[config.mk]
export PLATFORM = ihp-sg13g2
export DESIGN_NAME = spike_rate_decoder
export DESIGN_NICKNAME = d
export VERILOG_FILES = /design/src/rtl/spike_rate_decoder.sv
export SDC_FILE = /design/constraint.sdc
export NUM_CORES = 1
export LEC_CHECK = 0
export ABC_AREA = 1
export BUFFER_PORTS_ARGS = -buffer_cell sg13g2_buf_2
export CORE_ASPECT_RATIO = 1.4
export CORE_UTILIZATION = 55
export CTS_CLUSTER_SIZE = 4
export DETAILED_ROUTE_END_ITERATION = 10
export PLACE_DENSITY = 0.74
export SETUP_SLACK_MARGIN = 0.15
export SYNTH_ARGS = -nofsm -noshare
export SYNTH_HDL_FRONTEND = slang
export SYNTH_SLANG_ARGS = --single-unit
[constraint.sdc]
create_clock -name clk -period 3.9 [get_ports clk]
set_clock_uncertainty 0.2 [all_clocks]
set_input_delay 0.585 -clock clk [delete_from_list [all_inputs] [get_ports clk]]
set_output_delay 0.585 -clock clk [all_outputs]
set_load 0.1 [all_outputs]
[src/rtl/spike_rate_decoder.sv]
// spike_rate_decoder: counts spike rising edges per WINDOW-cycle window into a valid/ready rate output.
// Define SPIKE_DECODER_ISI_EN to add the isi output (distance between the last two edges in a window).
module spike_rate_decoder #(
  parameter int WINDOW = 256,
  parameter int WIN_W  = 16
) (
  input  logic       clk,
  input  logic       reset,
  input  logic       enable,
  input  logic       spike_in,
  output logic [7:0] rate,
  output logic       rate_valid,
  input  logic       rate_ready,
  output logic       rate_sat,
  output logic       overflow
`ifdef SPIKE_DECODER_ISI_EN
  ,
  output logic [WIN_W-1:0] isi
`endif
);
  typedef enum logic {IDLE, ACCUM} state_t;
  localparam logic [WIN_W-1:0] LAST = WIN_W'(WINDOW - 1);
  state_t state, state_nx;
  logic spike_prev, spike_edge, run, win_end, sat, sat_nx;
  logic [WIN_W-1:0] win_cnt;
  logic [7:0] edge_cnt, cnt_nx;
  always_ff @(posedge clk or posedge reset)
    if (reset) state <= IDLE;
    else state <= state_nx;
  always_comb state_nx = enable ? ACCUM : IDLE;
  // dropping enable in ACCUM discards the window, including that very cycle
  always_comb begin
    run     = (state == ACCUM) && enable;
    win_end = run && (win_cnt == LAST);
  end
  always_comb begin
    spike_edge = spike_in & ~spike_prev;
    cnt_nx     = (spike_edge && edge_cnt != 8'hff) ? edge_cnt + 8'd1 : edge_cnt;
    sat_nx     = sat | (spike_edge & (edge_cnt == 8'hff));
  end
  always_ff @(posedge clk or posedge reset)
    if (reset) begin
      spike_prev <= 1'b0;
      win_cnt    <= '0;
      edge_cnt   <= '0;
      sat        <= 1'b0;
    end else begin
      spike_prev <= spike_in;
      win_cnt    <= (run && !win_end) ? win_cnt + 1'b1 : '0;
      edge_cnt   <= (run && !win_end) ? cnt_nx : '0;
      sat        <= run && !win_end && sat_nx;
    end
  always_ff @(posedge clk or posedge reset)
    if (reset) begin
      rate       <= '0;
      rate_sat   <= 1'b0;
      rate_valid <= 1'b0;
      overflow   <= 1'b0;
    end else if (win_end) begin
      rate       <= cnt_nx;
      rate_sat   <= sat_nx;
      rate_valid <= 1'b1;
      if (rate_valid && !rate_ready) overflow <= 1'b1;
    end else if (rate_valid && rate_ready) begin
      rate_valid <= 1'b0;
    end
`ifdef SPIKE_DECODER_ISI_EN
  logic [WIN_W-1:0] last_pos, isi_cur, isi_nx;
  // edge_cnt != 0 means an earlier edge exists in this window, so last_pos is valid
  always_comb isi_nx = (spike_edge && edge_cnt != 8'd0) ? win_cnt - last_pos : isi_cur;
  always_ff @(posedge clk or posedge reset)
    if (reset) begin
      last_pos <= '0;
      isi_cur  <= '0;
      isi      <= '0;
    end else begin
      last_pos <= (run && spike_edge) ? win_cnt : last_pos;
      isi_cur  <= (run && !win_end) ? isi_nx : '0;
      if (win_end) isi <= isi_nx;
    end
`endif
endmodule

==> metrics.csv, run 1 <==
stage;metric;value;unit
final_layout;Final Cell Area;3280;sq um
pwr;P_leak;128;nW
pwr;post-route total power;0.000710;W
final_layout;# diodes;0;
cts;clock-pin slew on the worst setup and hold paths;40;ps
final_layout;commonest non-fill, non-tap cells in the layout;38 x nor2_1, 38 x dfrbpq_1, 23 x inv_1;
critical_path;Critical Path Sink Type;register;
final_layout;utilization after layout;0.642;
pwr;Peak supply drop;1.79;mV
sta;max-slew violation count;0;
critical_path;Max stage delay cell, worst path;xor2_1;
cts;Hold Buf Count CTS;0;
placed_design;Buffers on Ports;15;
sta;Tmin final;1790;ps
critical_path;max incr delay on CP;160;ps
sta;setup TNS;0;ps
floorplan;die extent in y;122;microns
final_layout;Area Overhead vs Synth;10.8;%
sta;Hold Vio Cnt, Final;0;
final_layout;Fill cells;261;
sta;Final setup viols;0;
routing;Final ANT Viol Nets;0;
synth;Syn. warnings;1;
cts;post-CTS setup buffer count;0;
final_layout;share of cells above drive strength 1;0.154;
status;status;finished, final reports clean;
cts;CTS H-tree lvls;3;
critical_path;Crit path max-delay family;simple AND/OR/NAND/NOR gates;
critical_path;CP required;3800;ps
critical_path;crit path max fanout;3;
sta;max-fanout violation count;0;
routing;first-pass iteration count of the detailed router;4;
cts;CTS sink cnt;38;
routing;initial DRC count;82;
sta;RSZ-0062 raised after global routing;no;
cts;number of buffers created by CTS;9;
cts;Clock Latency Late Sink;220;ps
critical_path;critical path arrival;1700;ps
pwr;power per cell area;216;nW/um^2
global_route;global-route usage over all layers;0.0595;
placed_design;dpl hpwl;3360;microns
floorplan;Core ar.;5110;sq um
final_layout;area of the multi-input gates;949;sq um
global_route;vias in the first global route;1197;
final_layout;Final Net Count;206;
floorplan;I/O Pins;16;
global_route;initial antenna violation count;0;
sta;Max Fclk;0.558;GHz
critical_path;WP buf/inv;2;
synth;Mapped Avg Cell Area;17.6;sq um
global_route;first-pass GRT wire length;7350;microns
global_route;largest net degree at the start of global routing;9;
floorplan;row cnt;22;
synth;synthesized area;2960;sq um
sta;Least-Margin Pin Slew;217;ps
cts;CTS Buffer Depth;2;
cts;CTS Root Buffer Type;buf_4;
synth;Distinct cells, synth;23;
routing;vias per cell;5.74;
flow_run;Max Cap Viol;0;
floorplan;Initial Util;0.580;
placed_design;Area after DPL;3140;sq um
routing;drt drc;0;
final_layout;storage element area;1860;sq um
floorplan;Die X;97.0;microns
routing;final WL;4310;microns
critical_path;critical path, cell by cell;buf_2 -> nor2b_1 -> nand2_1 -> nor2_1 -> nand2_1 -> nor2_1 -> inv_1 -> nor2_1 -> xor2_1 -> mux2_1;
cts;CTS resizes;0;
cts;CTS tree;built;
critical_path;CP most frequent cell;nor2_1;
hold_path;HP Class;register to register;
routing;Avg WL per Cell;21.5;microns
synth;post-synthesis register bit count;38;
sta;final critical-path share of the clock period;0.460;
placed_design;gpl congestion;0.450;
synth;register area share after synthesis;0.629;
critical_path;crit path launch type;input pin;
global_route;total congestion overflow;0;
floorplan;tap cell count;0;
synth;Synth Instances;168;
synth;syn nets;173;
floorplan;die area;11800;sq um
routing;routed via count;1154;
critical_path;critical path type;input pin to register;
sta;relative slew slack;0.914;
stage by stage:
stage | hold slack (ps) | instances | setup slack, ps
after global routing | 103 | 201 | 1940
after floorplan | 58.7 | 168 | 2110
after global placement | 69.9 | 190 | 1980
final | 90.7 | 201 | 2110
after CTS | 91.8 | 201 | 2130
after detailed placement | 80.2 | 190 | 1930
logic make-up after synthesis:
logic type / after synthesis / share of synthesized area
flip-flops: 38 / 0.629
XOR/XNOR: 5 / 0.0245
multiplexers: 1 / 0.00613
AND/OR/NAND/NOR: 85 / 0.247
buffers and inverters: 25 / 0.0509
AO/OA/AOI/OAI: 14 / 0.0429
synth_stat cells:
library cell,n,area share
nand4_1,4,0.015
o21ai_1,3,0.0092
nand3_1,1,0.0031
or2_1,2,0.0061
nor2b_2,1,0.0043
nor3_2,3,0.017
nand2_1,11,0.027
nor2b_1,3,0.0092
nor3_1,13,0.040
nor4_1,2,0.0074
nand2b_2,1,0.0049
dfrbpq_1,38,0.63
nor2_1,38,0.093
buf_2,4,0.012
and2_1,2,0.0061
xnor2_1,4,0.020
mux2_1,1,0.0061
and3_1,1,0.0043
xor2_1,1,0.0049
nand2b_1,1,0.0031
a21oi_1,11,0.034
inv_1,21,0.039
nand2_2,2,0.0074
tightest hold or removal path, cell delays in order, from the launching register on:
cell and delay (ps):
dfrbpq_1 180, inv_1 30, o21ai_1 40
report_power, final:
group	total, W	internal, W	switching, W
clock	0.000169	0.0000859	0.0000830
combinational	0.0000136	0.00000407	0.00000954
sequential	0.000527	0.000526	0.000000788
sequential cells by signal, summed over array words and instances (netlist names):
name and cells:
rate 8, state 1, rate_valid 1, spike_prev 1, win_cnt 16, edge_cnt 8, sat 1, rate_sat 1
overflow 1
per-layer routing:
layer,wire [microns],GRT usage
Metal2,2680,0.181
Metal3,1520,0.0724
Metal5,0,0
Metal4,110,0.000870
worst paths after layout:
check	depth (start not counted)	slack [ps]	start	endpoint
max	10	2110	spike_in	rate[6]
min	2	90	overflow	overflow
max reg2reg	9	2140	win_cnt[0]	win_cnt[15]
min reg2reg	2	90	overflow	overflow
max in group asynchronous	4	2530	reset	state
min in group asynchronous	2	480	reset	rate[7]
layout make-up:
class	count	area share
inverters	21	0.0348
flip-flops and latches	38	0.567
clock inverters	2	0.00332
multi-input cells	105	0.289
clock buffers	9	0.0398
repair buffers	26	0.0658
(Power assumes the default switching activity.)
==> run 2, diff against run 1 <==
- clock period: 3.9 -> 1.7 ns (I/O delays scaled with it)
==> run 2 against run 1 <==
- global-route usage hardly changed
- setup slack worse by 1900 ps
- non-clock buffer count is 15 higher
- first-iteration DRC count is 4.9% lower
- design area is 4.8% higher
- die area stayed put
- power is 130% higher
- via count is 6.4% higher
- combinational power grew to 2.7 times the previous value
- cell count is 7.5% higher
- wire length is 2.1% higher
- sequential power is 130% higher
==> metrics.csv, run 2 (synthesized netlist as in run 1, its figures left out) <==
stage;metric;value;unit
status;status;finished, final reports clean;
final_layout;share of cells above drive strength 1;0.204;
critical_path;Max stage delay cell, worst path;dfrbpq_2;
sta;Max Fclk;0.670;GHz
critical_path;R2R cell count;10;
cts;Clock Latency Late Sink;210;ps
floorplan;die extent in y;122;microns
hold_path;WHS Endpoint;rate_valid;
hold_path;HP Class;input pin to register;
sta;max-slew violation count;0;
placed_design;dpl hpwl;3460;microns
floorplan;Core ar.;5110;sq um
final_layout;largest reg by FF count;win_cnt;
cts;CTS Buffer Depth;2;
routing;initial DRC count;78;
critical_path;WP buf/inv;1;
critical_path;critical path, cell by cell;nand2_2 -> nor3_2 -> nand4_1 -> buf_2 -> nor3_2 -> nand4_1 -> nor3_2 -> nand2_2 -> nand2b_2 -> nor2b_2;
final_layout;max reg flops;16;
cts;CTS H-tree lvls;3;
global_route;global-route usage over all layers;0.0594;
routing;routed via count;1228;
critical_path;Critical Path Sink Type;register;
final_layout;Area Overhead vs Synth;16.1;%
floorplan;tap cell count;0;
global_route;first-pass GRT wire length;7450;microns
floorplan;I/O Pins;16;
placed_design;Buffers on Ports;15;
critical_path;CP required;1600;ps
final_layout;# diodes;0;
final_layout;Final Net Count;221;
global_route;initial antenna violation count;0;
routing;Avg WL per Cell;20.4;microns
critical_path;critical path arrival;1390;ps
final_layout;commonest non-fill, non-tap cells in the layout;36 x nor2_1, 35 x dfrbpq_1, 22 x inv_1;
critical_path;CP most frequent cell;nor3_2;
hold_path;Hold Path Cell Cnt;3;
routing;final WL;4400;microns
routing;first-pass iteration count of the detailed router;4;
critical_path;crit path launch type;register;
sta;Final setup viols;0;
routing;WL Metal3;1560;microns
routing;drt drc;0;
cts;CTS tree;built;
sta;relative slew slack;0.910;
routing;Metal2 WL;2710;microns
sta;Least-Margin Pin Slew;225;ps
placed_design;gpl congestion;0.450;
sta;Tmin final;1490;ps
critical_path;worst reg2reg path startpoint;win_cnt[0];
flow_run;Max Cap Viol;0;
final_layout;commonest non-fill, non-tap cell in the layout;nor2_1;
sta;Hold Vio Cnt, Final;0;
critical_path;critical path type;register to register;
routing;Final ANT Viol Nets;0;
global_route;total congestion overflow;0;
cts;CTS sink cnt;38;
final_layout;fin cells;216;
critical_path;R2R setup slack;210;ps
sta;max-fanout violation count;0;
floorplan;row cnt;22;
critical_path;crit path max fanout;4;
hold_path;HP Start;rate_ready;
pwr;power per cell area;476;nW/um^2
sta;final critical-path share of the clock period;0.878;
critical_path;Crit path max-delay family;simple AND/OR/NAND/NOR gates;
critical_path;r2r endpoint;win_cnt[15];
cts;CTS Root Buffer Type;buf_4;
cts;number of buffers created by CTS;9;
global_route;vias in the first global route;1229;
global_route;largest net degree at the start of global routing;9;
floorplan;Die X;97.0;microns
sta;RSZ-0062 raised after global routing;yes;
placed_design;placed insts;199;
floorplan;Initial Util;0.580;
routing;Metal4 wire length;135;microns
floorplan;die area;11800;sq um
routing;vias per cell;5.69;
final_layout;biggest regs;win_cnt (16), edge_cnt (8), rate (8);
pwr;P_leak;121;nW
cts;clock-pin slew on the worst setup and hold paths;40;ps
sta;setup TNS;0;ps
critical_path;max incr delay on CP;200;ps
pwr;Peak supply drop;2.17;mV
## run 2: cell types whose count changed in the layout (fill, tap and decap cells not counted)
cell,change
nor2_2,+2
nor2_1,-2
nand2_1,-1
inv_2,+1
nand2_2,+1
dfrbpq_1,-3
buf_1,+7
dlygate4sd3_1,+2
buf_2,+6
dfrbpq_2,+3
inv_1,-1
## run 2: area by class of cell
cell class / instances / area (sq um)
repair buffers: 41 / 354
inverters: 21 / 116
clock inverters: 2 / 10.9
multi-input cells: 105 / 960
flip-flops and latches: 38 / 1870
fillers: 247 / 1670
clock buffers: 9 / 131
## run 2: per-stage QoR
step	instance area (sq um)	power [W]	utilization	setup slack [ps]	hold WS, ps
after floorplan	2960	0.00124	-	197	58.7
after global placement	3210	0.00126	0.629	175	69.1
after detailed placement	3210	0.00126	0.629	70.1	71.7
after CTS	3400	0.00165	0.665	167	42.9
after global routing	3440	0.00169	0.673	64.2	47.9
final	3440	0.00164	0.673	208	54.8
## run 2: worst max path at each step
stage	cells past startpoint	slack (ps)	start	end
after global placement	10	180	spike_in	rate[6]
after floorplan	9	200	win_cnt[0]	win_cnt[15]
after detailed placement	10	70	spike_in	rate[6]
final	10	210	win_cnt[0]	win_cnt[15]
after CTS	10	170	edge_cnt[6]	rate[6]
after global routing	10	60	win_cnt[0]	win_cnt[15]
## run 2: power by group
part	switching [W]	internal (W)
registers	0.00000173	0.00121
logic	0.0000229	0.0000137
clock network	0.000195	0.000197
total	0.000219	0.00142
## run 2: worst register-to-register path, stage by stage (launching register included)
cell      delay, ps
dfrbpq_2        200
nand2_2          70
nor3_2           80
nand4_1         100
buf_2           110
nor3_2           80
nand4_1         170
nor3_2          160
nand2_2          80
nand2b_2         40
nor2b_2          90
## run 2: metal layers
layer | share of wire | vias up | track usage
Metal1 | - | 667 | -
Metal2 | 0.62 | 528 | 0.182
Metal3 | 0.35 | 33 | 0.0721
Metal4 | 0.031 | 0 | 0
Metal5 | 0 | - | 0
## run 2: repair_timing
action | CTS | global route
pin swaps | 0 | 2
gates resized for setup | 0 | 8
hold buffers | 2 | 0
endpoints found under the setup margin | 1 | 14
endpoints found under the hold margin | 2 | 0
setup buffers | 1 | 3
==> run 3, diff against run 2 <==
- CTS_BUF_LIST: unset -> sg13g2_buf_8
==> run 3 against run 2 <==
- power grew 14%
- first-iteration DRC count grew 40%
- sequential share of layout area shrank 1.2 points
- combinational power is essentially flat
- via count shrank 1.3%
- non-clock buffer count is the same
- highest routed layer unchanged
- critical path type unchanged
- cell count is the same
- critical endpoint unchanged
- flip-flop and latch count is the same
==> metrics.csv, run 3 (synthesized netlist as in run 1, its figures left out) <==
stage;metric;value;unit
status;status;finished, final reports clean;
routing;routed via count;1212;
cts;CTS Buffer Depth;2;
critical_path;R2R cell count;10;
global_route;first-pass GRT wire length;7600;microns
routing;Metal2 WL;2740;microns
final_layout;utilization after layout;0.689;
sta;setup TNS;0;ps
final_layout;commonest non-fill, non-tap cells in the layout;36 x nor2_1, 35 x dfrbpq_1, 22 x inv_1;
floorplan;row cnt;22;
floorplan;Initial Util;0.580;
global_route;vias in the first global route;1248;
routing;first-pass iteration count of the detailed router;4;
critical_path;critical path arrival;1340;ps
sta;max-slew violation count;0;
hold_path;WHS Endpoint;win_cnt[0];
floorplan;I/O Pins;16;
routing;Metal4 wire length;320;microns
final_layout;largest reg by FF count;win_cnt;
routing;initial DRC count;109;
sta;relative slew slack;0.912;
cts;Clock Latency Late Sink;170;ps
placed_design;dpl hpwl;3460;microns
pwr;Peak supply drop;2.59;mV
sta;Least-Margin Pin Slew;220;ps
critical_path;critical path type;register to register;
routing;drt drc;0;
hold_path;HP Class;register to register;
global_route;total congestion overflow;0;
critical_path;CP most frequent cell;nor3_2;
cts;number of buffers created by CTS;9;
critical_path;worst reg2reg path startpoint;win_cnt[0];
cts;CTS Root Buffer Type;buf_8;
sta;final critical-path share of the clock period;0.879;
floorplan;tap cell count;0;
final_layout;max reg flops;16;
critical_path;critical path, cell by cell;nand2_2 -> nor3_2 -> nand4_1 -> buf_2 -> nor3_2 -> nand4_1 -> nor3_2 -> nand2_2 -> nand2b_2 -> nor2b_2;
sta;Setup WS post-layout;205;ps
sta;Tmin final;1490;ps
routing;Avg WL per Cell;21.2;microns
critical_path;Max stage delay cell, worst path;dfrbpq_2;
placed_design;gpl congestion;0.450;
hold_path;HP Start;win_cnt[0];
routing;Final ANT Viol Nets;0;
final_layout;# diodes;0;
critical_path;Critical Path Sink Type;register;
sta;Max Fclk;0.669;GHz
sta;Final setup viols;0;
global_route;largest net degree at the start of global routing;9;
routing;vias per cell;5.61;
cts;clock-pin slew on the worst setup and hold paths;30;ps
sta;final hold slack;62.3;ps
placed_design;Area after DPL;3210;sq um
final_layout;Final Net Count;221;
global_route;initial antenna violation count;0;
floorplan;die area;11800;sq um
critical_path;R2R setup slack;210;ps
sta;Hold Vio Cnt, Final;0;
final_layout;commonest non-fill, non-tap cell in the layout;nor2_1;
placed_design;Place WS;70.1;ps
floorplan;Core ar.;5110;sq um
final_layout;Area Overhead vs Synth;18.8;%
routing;final WL;4580;microns
final_layout;share of cells above drive strength 1;0.199;
pwr;P_leak;120;nW
flow_run;Max Cap Viol;0;
cts;CTS tree;built;
pwr;power per cell area;531;nW/um^2
sta;max-fanout violation count;0;
floorplan;die extent in y;122;microns
critical_path;crit path max fanout;4;
critical_path;max incr delay on CP;190;ps
routing;WL Metal3;1520;microns
cts;CTS sink cnt;38;
placed_design;Buffers on Ports;15;
critical_path;CP required;1550;ps
final_layout;biggest regs;win_cnt (16), edge_cnt (8), rate (8);
critical_path;r2r endpoint;win_cnt[15];
floorplan;Die X;97.0;microns
global_route;global-route usage over all layers;0.0610;
cts;CTS H-tree lvls;3;
hold_path;Hold Path Cell Cnt;1;
sta;RSZ-0062 raised after global routing;yes;
critical_path;crit path launch type;register;
final_layout;Final Cell Area;3520;sq um
run 3: area by class of cell:
type                    count  area (sq um)
flip-flops and latches     38          1870
fillers                   239          1590
multi-input cells         105           960
repair buffers             41           352
clock buffers               9           212
inverters                  21           116
clock inverters             2          10.9
run 3: where the power goes:
part,switching [W],internal [W]
sequential,0.00000176,0.00121
clock,0.000226,0.000391
combinational,0.0000232,0.0000137
total,0.000251,0.00162
run 3: worst max-delay path by stage:
stage,startpoint,endpoint,cells past startpoint
detailed placement,spike_in,rate[6],10
CTS,edge_cnt[6],rate[6],10
global route,win_cnt[0],win_cnt[15],10
finish,win_cnt[0],win_cnt[15],10
floorplan,win_cnt[0],win_cnt[15],9
global placement,spike_in,rate[6],10
run 3: per-layer routing:
| layer | up-vias | track usage | share of wire |
|---|---|---|---|
| Metal5 | - | 0 | 0 |
| Metal4 | 0 | 0.00435 | 0.070 |
| Metal3 | 41 | 0.0696 | 0.33 |
| Metal2 | 506 | 0.189 | 0.60 |
| Metal1 | 665 | - | - |
run 3: stage by stage:
stage,cells,total power (W)
2_1_floorplan,168,0.00124
3_3_place_gp,199,0.00126
3_5_place_dp,199,0.00126
4_1_cts,213,0.00188
5_1_grt,216,0.00193
6_report,216,0.00187
run 3: critical path, delay by kind of cell, from the launching register on:
kind,cells,cell delay [ps]
and+or+nand+nor,9,880
DFF,1,190
buffers and inverters,1,110
run 3: what timing repair did:
action	CTS	global route
setup buffers	1	3
hold buffers	2	0
resized for setup	0	7
pin swaps	0	2
endpoints found under the hold margin	2	0
setup endpoints to repair	1	14
gates cloned	0	0
